### config.mk
export PLATFORM = asap7
export DESIGN_NAME = simon_6496_host_driver
export DESIGN_NICKNAME = d
export VERILOG_FILES = /design/src/rtl/simon_6496_host_driver.sv
export SDC_FILE = /design/constraint.sdc
export NUM_CORES = 1
export LEC_CHECK = 0
export ABC_AREA = 1
export BUFFER_PORTS_ARGS = -buffer_cell BUFx2_ASAP7_75t_R
export CAP_MARGIN = 0
export CELL_PAD_IN_SITES_DETAIL_PLACEMENT = 0
export CELL_PAD_IN_SITES_GLOBAL_PLACEMENT = 1
export CORE_MARGIN = 0.5
export CORE_UTILIZATION = 42
export CORNER = TC
export CTS_CLUSTER_SIZE = 12
export DETAILED_ROUTE_END_ITERATION = 6
export PLACE_DENSITY = 0.92
export SYNTH_ARGS = -nofsm -noshare
export SYNTH_HDL_FRONTEND = slang
export SYNTH_SLANG_ARGS = --single-unit
### constraint.sdc
# times in ps, capacitances in fF
create_clock -name clk -period 359 [get_ports clk]
set_input_delay 17.95 -clock clk [delete_from_list [all_inputs] [get_ports clk]]
set_output_delay 17.95 -clock clk [all_outputs]
set_load 2 [all_outputs]
### src/rtl/simon_6496_host_driver.sv
// rtl/simon_6496_host_driver.sv - host-side initiator for the SIMON 64/96 core handshake
//
// Purpose:
//   Collects N-bit words from a valid/ready input stream into KEY (M words) or
//   BLOCK (2 words), runs the core key-load / data-load handshakes with a
//   per-state timeout, and returns the core result as a 2-word valid/ready
//   output stream. One transaction is in flight at a time.
//
// Ports:
//   clk, R                  clock, synchronous active-high reset
//   in_valid/in_ready       input word handshake; in_sel 0=key 1=data,
//   in_sel/in_dec/in_word   in_dec sampled with the final data word
//   out_valid/out_ready     result word handshake, outData[0] then outData[1]
//   out_word
//   key_ok, busy, err       status; err is sticky until clr_err in S_ERR
//   clr_err                 error clear
//   newKey/newData          core requests, held until loadKey/loadData
//   enc_dec, readData       core direction, 1-cycle result acknowledge
//   KEY, BLOCK              core key/block registers
//   loadKey/doneKey         core key handshake
//   loadData/doneData       core data handshake
//   outData                 core result block
module simon_6496_host_driver #(
  parameter int N       = 32,
  parameter int M       = 3,
  parameter int TO_W    = 8,
  parameter int TIMEOUT = 255
) (
  input  logic                clk,
  input  logic                R,
  input  logic                in_valid,
  output logic                in_ready,
  input  logic                in_sel,
  input  logic                in_dec,
  input  logic [N-1:0]        in_word,
  output logic                out_valid,
  input  logic                out_ready,
  output logic [N-1:0]        out_word,
  output logic                key_ok,
  output logic                busy,
  output logic                err,
  input  logic                clr_err,
  output logic                newKey,
  output logic                newData,
  output logic                enc_dec,
  output logic                readData,
  output logic [M-1:0][N-1:0] KEY,
  output logic [1:0][N-1:0]   BLOCK,
  input  logic                loadKey,
  input  logic                doneKey,
  input  logic                loadData,
  input  logic                doneData,
  input  logic [1:0][N-1:0]   outData
);

  localparam int KW = (M > 1) ? $clog2(M) : 1;
  localparam logic [KW-1:0]   K_LAST = KW'(M - 1);
  localparam logic [TO_W-1:0] TO_LAST = TO_W'(TIMEOUT - 1);

  typedef enum logic [2:0] {
    S_IDLE, S_KEY_REQ, S_KEY_RUN, S_DATA_REQ, S_DATA_RUN, S_OUT, S_ERR
  } state_t;

  state_t            state, state_n;
  logic [KW-1:0]     kcnt;
  logic              dcnt;
  logic              ocnt;
  logic [TO_W-1:0]   tcnt;
  logic              done_seen;
  logic [1:0][N-1:0] res;
  logic              acc_key, acc_data;
  logic              waiting, to_hit;

  assign in_ready  = (state == S_IDLE);
  assign busy      = (state != S_IDLE);
  assign newKey    = (state == S_KEY_REQ);
  assign newData   = (state == S_DATA_REQ);
  assign out_valid = (state == S_OUT);
  assign out_word  = res[ocnt];

  assign waiting = (state == S_KEY_REQ) || (state == S_KEY_RUN) ||
                   (state == S_DATA_REQ) || (state == S_DATA_RUN);
  // Fires in the last allowed cycle so err rises exactly TIMEOUT cycles after entry.
  assign to_hit  = waiting && (tcnt == TO_LAST);

  always_comb begin
    state_n  = state;
    acc_key  = 1'b0;
    acc_data = 1'b0;
    case (state)
      S_IDLE: begin
        if (in_valid) begin
          if (!in_sel) begin
            acc_key = 1'b1;
            if (kcnt == K_LAST) state_n = S_KEY_REQ;
          end else begin
            acc_data = 1'b1;
            if (dcnt) state_n = key_ok ? S_DATA_REQ : S_ERR;
          end
        end
      end
      S_KEY_REQ: begin
        if (loadKey)     state_n = S_KEY_RUN;
        else if (to_hit) state_n = S_ERR;
      end
      S_KEY_RUN: begin
        if (doneKey || done_seen) state_n = S_IDLE;
        else if (to_hit)          state_n = S_ERR;
      end
      S_DATA_REQ: begin
        if (loadData)    state_n = S_DATA_RUN;
        else if (to_hit) state_n = S_ERR;
      end
      S_DATA_RUN: begin
        if (doneData || done_seen) state_n = S_OUT;
        else if (to_hit)           state_n = S_ERR;
      end
      S_OUT: begin
        if (out_ready && ocnt) state_n = S_IDLE;
      end
      S_ERR: begin
        if (clr_err) state_n = S_IDLE;
      end
      default: state_n = S_IDLE;
    endcase
  end

  always_ff @(posedge clk) begin
    if (R) begin
      state     <= S_IDLE;
      kcnt      <= '0;
      dcnt      <= 1'b0;
      ocnt      <= 1'b0;
      tcnt      <= '0;
      done_seen <= 1'b0;
      res       <= '0;
      KEY       <= '0;
      BLOCK     <= '0;
      enc_dec   <= 1'b0;
      readData  <= 1'b0;
      key_ok    <= 1'b0;
      err       <= 1'b0;
    end else begin
      state <= state_n;

      if (state_n != state) tcnt <= '0;
      else if (waiting)     tcnt <= tcnt + TO_W'(1);

      // A done seen while still requesting is carried into the RUN state.
      if (state == S_KEY_REQ)       done_seen <= done_seen | doneKey;
      else if (state == S_DATA_REQ) done_seen <= done_seen | doneData;
      else                          done_seen <= 1'b0;

      if (acc_key) begin
        KEY[kcnt] <= in_word;
        kcnt      <= (kcnt == K_LAST) ? '0 : kcnt + KW'(1);
        dcnt      <= 1'b0;
        key_ok    <= 1'b0;
      end

      if (acc_data) begin
        BLOCK[dcnt] <= in_word;
        dcnt        <= ~dcnt;
        if (dcnt) enc_dec <= in_dec;
      end

      if (state == S_KEY_RUN && state_n == S_IDLE) key_ok <= 1'b1;

      readData <= (state == S_DATA_RUN) && (state_n == S_OUT);
      if (state == S_DATA_RUN && state_n == S_OUT) begin
        res  <= outData;
        ocnt <= 1'b0;
      end

      if (state == S_OUT && out_ready) ocnt <= ~ocnt;

      if (state_n == S_ERR && state != S_ERR) begin
        err    <= 1'b1;
        key_ok <= 1'b0;
      end

      if (state == S_ERR && clr_err) begin
        err  <= 1'b0;
        kcnt <= '0;
        dcnt <= 1'b0;
        ocnt <= 1'b0;
      end
    end
  end

endmodule
==> results.toml <==
[logic_synthesis]
ys_types = 30
syn_inst = 1180
ys_seq_area_share_pct = 45.9
ys_seq_elements = 244
synth_ff_type = "DFFHQNx1"
avgSynthCellArea_um2 = 0.131
ys.warnings.count = 1
syn_nets = 1287
synthesis.area_um2 = 155
synth-async-reset-ratio_pct = 0

[grt]
grt_pass1_wl_mm = 5.98
groute.usage.overall_pct = 11.1
grt_pass1_vias = 12118
grt_max_degree = 131
grt_overflow_total = 0

[worst_setup_path]
critical_path.endpoint = "res[21]"
ff2ff_setup_slack_ps = 12
cp-start-kind = "flip-flop"
startpoint = "state[1]"
path_max_fanout = 130
arrival_ps = 443
critical_path_class = "flip-flop to flip-flop"
rr_endpoint = "res[21]"
crit_required_ps = 454
reg2reg_depth = 7
end_kind = "flip-flop"
rr_startpoint = "state[1]"

[cells_and_area]
fill_cells = 1611
final_area_um2 = 216
drive_gt1_share_pct = 59.3
post-route-util_pct = 59.8
n_antenna_cell = 0
syn2layout_area_growth_pct = 39.4
finish.net_count = 2005

[drt]
vias = 13435
wl_m2_mm = 1.44
m4WireLength_um = 474
via_per_inst = 6.54
first_pass_iters = 4
routed-wl-m3_mm = 2.07
drt-initial-drc-count = 258
ant_nets = 0
drc = 0
routed_wl_mm = 4.16
wl_per_cell_um = 2.02

[power]
p_leak_nw = 221
p_per_area_nw_per_um2 = 8280
max-vdd-ir-drop_uv = 3190

[cts]
clk_latency_ps = 105
cts_root_buffer = "BUFx4"
cts_tree = "done"
cts.sinks = 244
cts_buffers = 29
clk_pin_slew_ps = 17
clk_path_buf_depth = 3
ctsHtreeMaxLevel = 1

[flow_run]
maxCapViolCount = 0

[placed_design]
hpwl_mm = 2.41
dpl_cell_area_um2 = 177
routabilityCongestion = 0.564
io_buffers = 307
pre_cts_ws_ps = 24.9

[floorplanning]
core_area_um2 = 361
die_h_um = 20.2
dieArea_um2 = 408
ios = 308
start_util_pct = 42.9
rows = 70
dieWidth_um = 20.2

[sta]
post-route-period-util_pct = 96.8
skew_ps = 8.71
relSlewSlack_pct = 46.4
slew_violations = 0
clock.fmax_ghz = 2.88
rsz0062_at_grt = "false"
worst_slew_pin_slew_ps = 171
tns_ps = 0
setup_violations = 0
finalHoldViolCount = 0
period_minus_slack_ps = 347
fin_ws_ps = 11.6

[status]
status = "finished, final reports clean"

[min_path]
min_path_cells = 5
worst_hold_path_type = "input port to flip-flop"
==> layer usage <==
| layer | vias up | GRT usage, % | share of wire (%) |
|---|---|---|---|
| M5 | 0 | 3.04 | 4.3 |
| M6 | 0 | 0 | 0 |
| M3 | 1017 | 22.5 | 50 |
| M2 | 6942 | 25.4 | 35 |
| M1 | 5248 | - | - |
| M4 | 228 | 3.26 | 11 |
| M7 | - | 0 | 0 |
==> area by class of cell <==
cell class / count / area [um2] / share of cell area (%)
repair buffers: 773 / 57.5 / 26.6
multi-input cells: 650 / 67.7 / 31.4
flip-flops and latches: 244 / 71.2 / 33.0
clock buffers: 45 / 6.37 / 2.95
inverters: 200 / 8.91 / 4.13
clock inverters: 2 / 0.190 / 0.0878
well taps: 140 / 4.08 / 1.89
==> sequential cells by signal, summed over array words and instances, names as in the netlist <==
signal and count:
dcnt 1, tcnt 8, BLOCK 64, ocnt 1, err 1, readData 1
res 64, state 3, key_ok 1, done_seen 1, enc_dec 1, kcnt 2
KEY 96
==> cell usage after synthesis, types with 2 or more instances <==
cell      count  area share [%]
OAI21x1       8            0.60
INVx3         2           0.094
BUFx2        62             2.9
XNOR2x2       2            0.21
XOR2x2        5            0.52
BUFx3        13            0.73
INVx1       196             5.5
AO21x1        6            0.34
AND2x2       35             2.0
NAND2x1     226              13
OA21x2       70             4.6
AOI21x1      41             3.1
NOR2x2        2            0.19
DFFHQNx1    244              46
NOR3x1       11             1.1
OA211x2     193              15
OR4x1         3            0.20
OR3x1         3            0.17
NOR2x1       28             1.6
BUFx6f       10            0.94
NAND3x1      10             1.0
NAND2x2       2            0.19
==> placed cells by master, fill, tap and decap left out, types with 5 or more instances in the layout <==
master,n
BUFx4f,5
NOR3x1,11
BUFx3,16
AND2x2,35
INVx1,195
AOI21x1,41
NAND2x1,226
DFFHQNx1,244
OA211x2,193
BUFx2,758
XOR2x2,5
BUFx8,26
NOR2x1,28
OAI21x1,8
OA21x2,70
AO21x1,6
NAND3x1,10
BUFx6f,8
==> worst max-delay path: stages (launching register included) <==
cell and delay, ps:
DFFHQNx1 84, NAND2x2 37, NOR2x1 24, NAND2x1 29, BUFx24 40, NAND2x1 21, OA211x2 43, BUFx2 22
==> how the worst min path moves through the flow <==
stage / endpoint / slack, ps / startpoint
4_1_cts: state[1] / -37 / clr_err
5_1_grt: KEY[1] / 0.06 / in_word[1]
3_5_place_dp: enc_dec / 46 / in_dec
3_3_place_gp: enc_dec / 46 / in_dec
6_report: BLOCK[4] / 6 / in_word[4]
2_1_floorplan: BLOCK[32] / 29 / in_word[0]
==> where the power goes <==
group	internal, W	leakage [nW]	switching (W)
registers	0.000858	53.9	0.0000229
logic	0.000157	158	0.000138
clock network	0.000325	8.47	0.000286
==> stage by stage <==
stage | total power, W | instances | hold WS, ps
2_1_floorplan | 0.00105 | 1180 | 28.8
3_3_place_gp | 0.00112 | 1565 | 45.9
3_5_place_dp | 0.00113 | 1565 | 46.3
4_1_cts | 0.00176 | 1935 | -36.8
5_1_grt | 0.00183 | 2054 | 0.0624
6_report | 0.00179 | 2054 | 6.44
==> cells by family (layout without fill, tap and decap cells) <==
logic type             Yosys count  in the layout  share of synthesized area, %
flip-flops                     244            244                          45.9
buffers and inverters          286           1020                          10.4
XOR/XNOR                         8              8                         0.837
AND/OR/NAND/NOR                322            322                          19.5
AO/OA/AOI/OAI                  320            320                          23.4
==> repair_timing <==
action	in CTS	in global routing
hold buffers	323	118
endpoints found under the setup margin	0	8
setup buffers	0	1
gates resized for setup	0	0
endpoints found under the hold margin	244	201
Power figures use the tool's default switching activity.
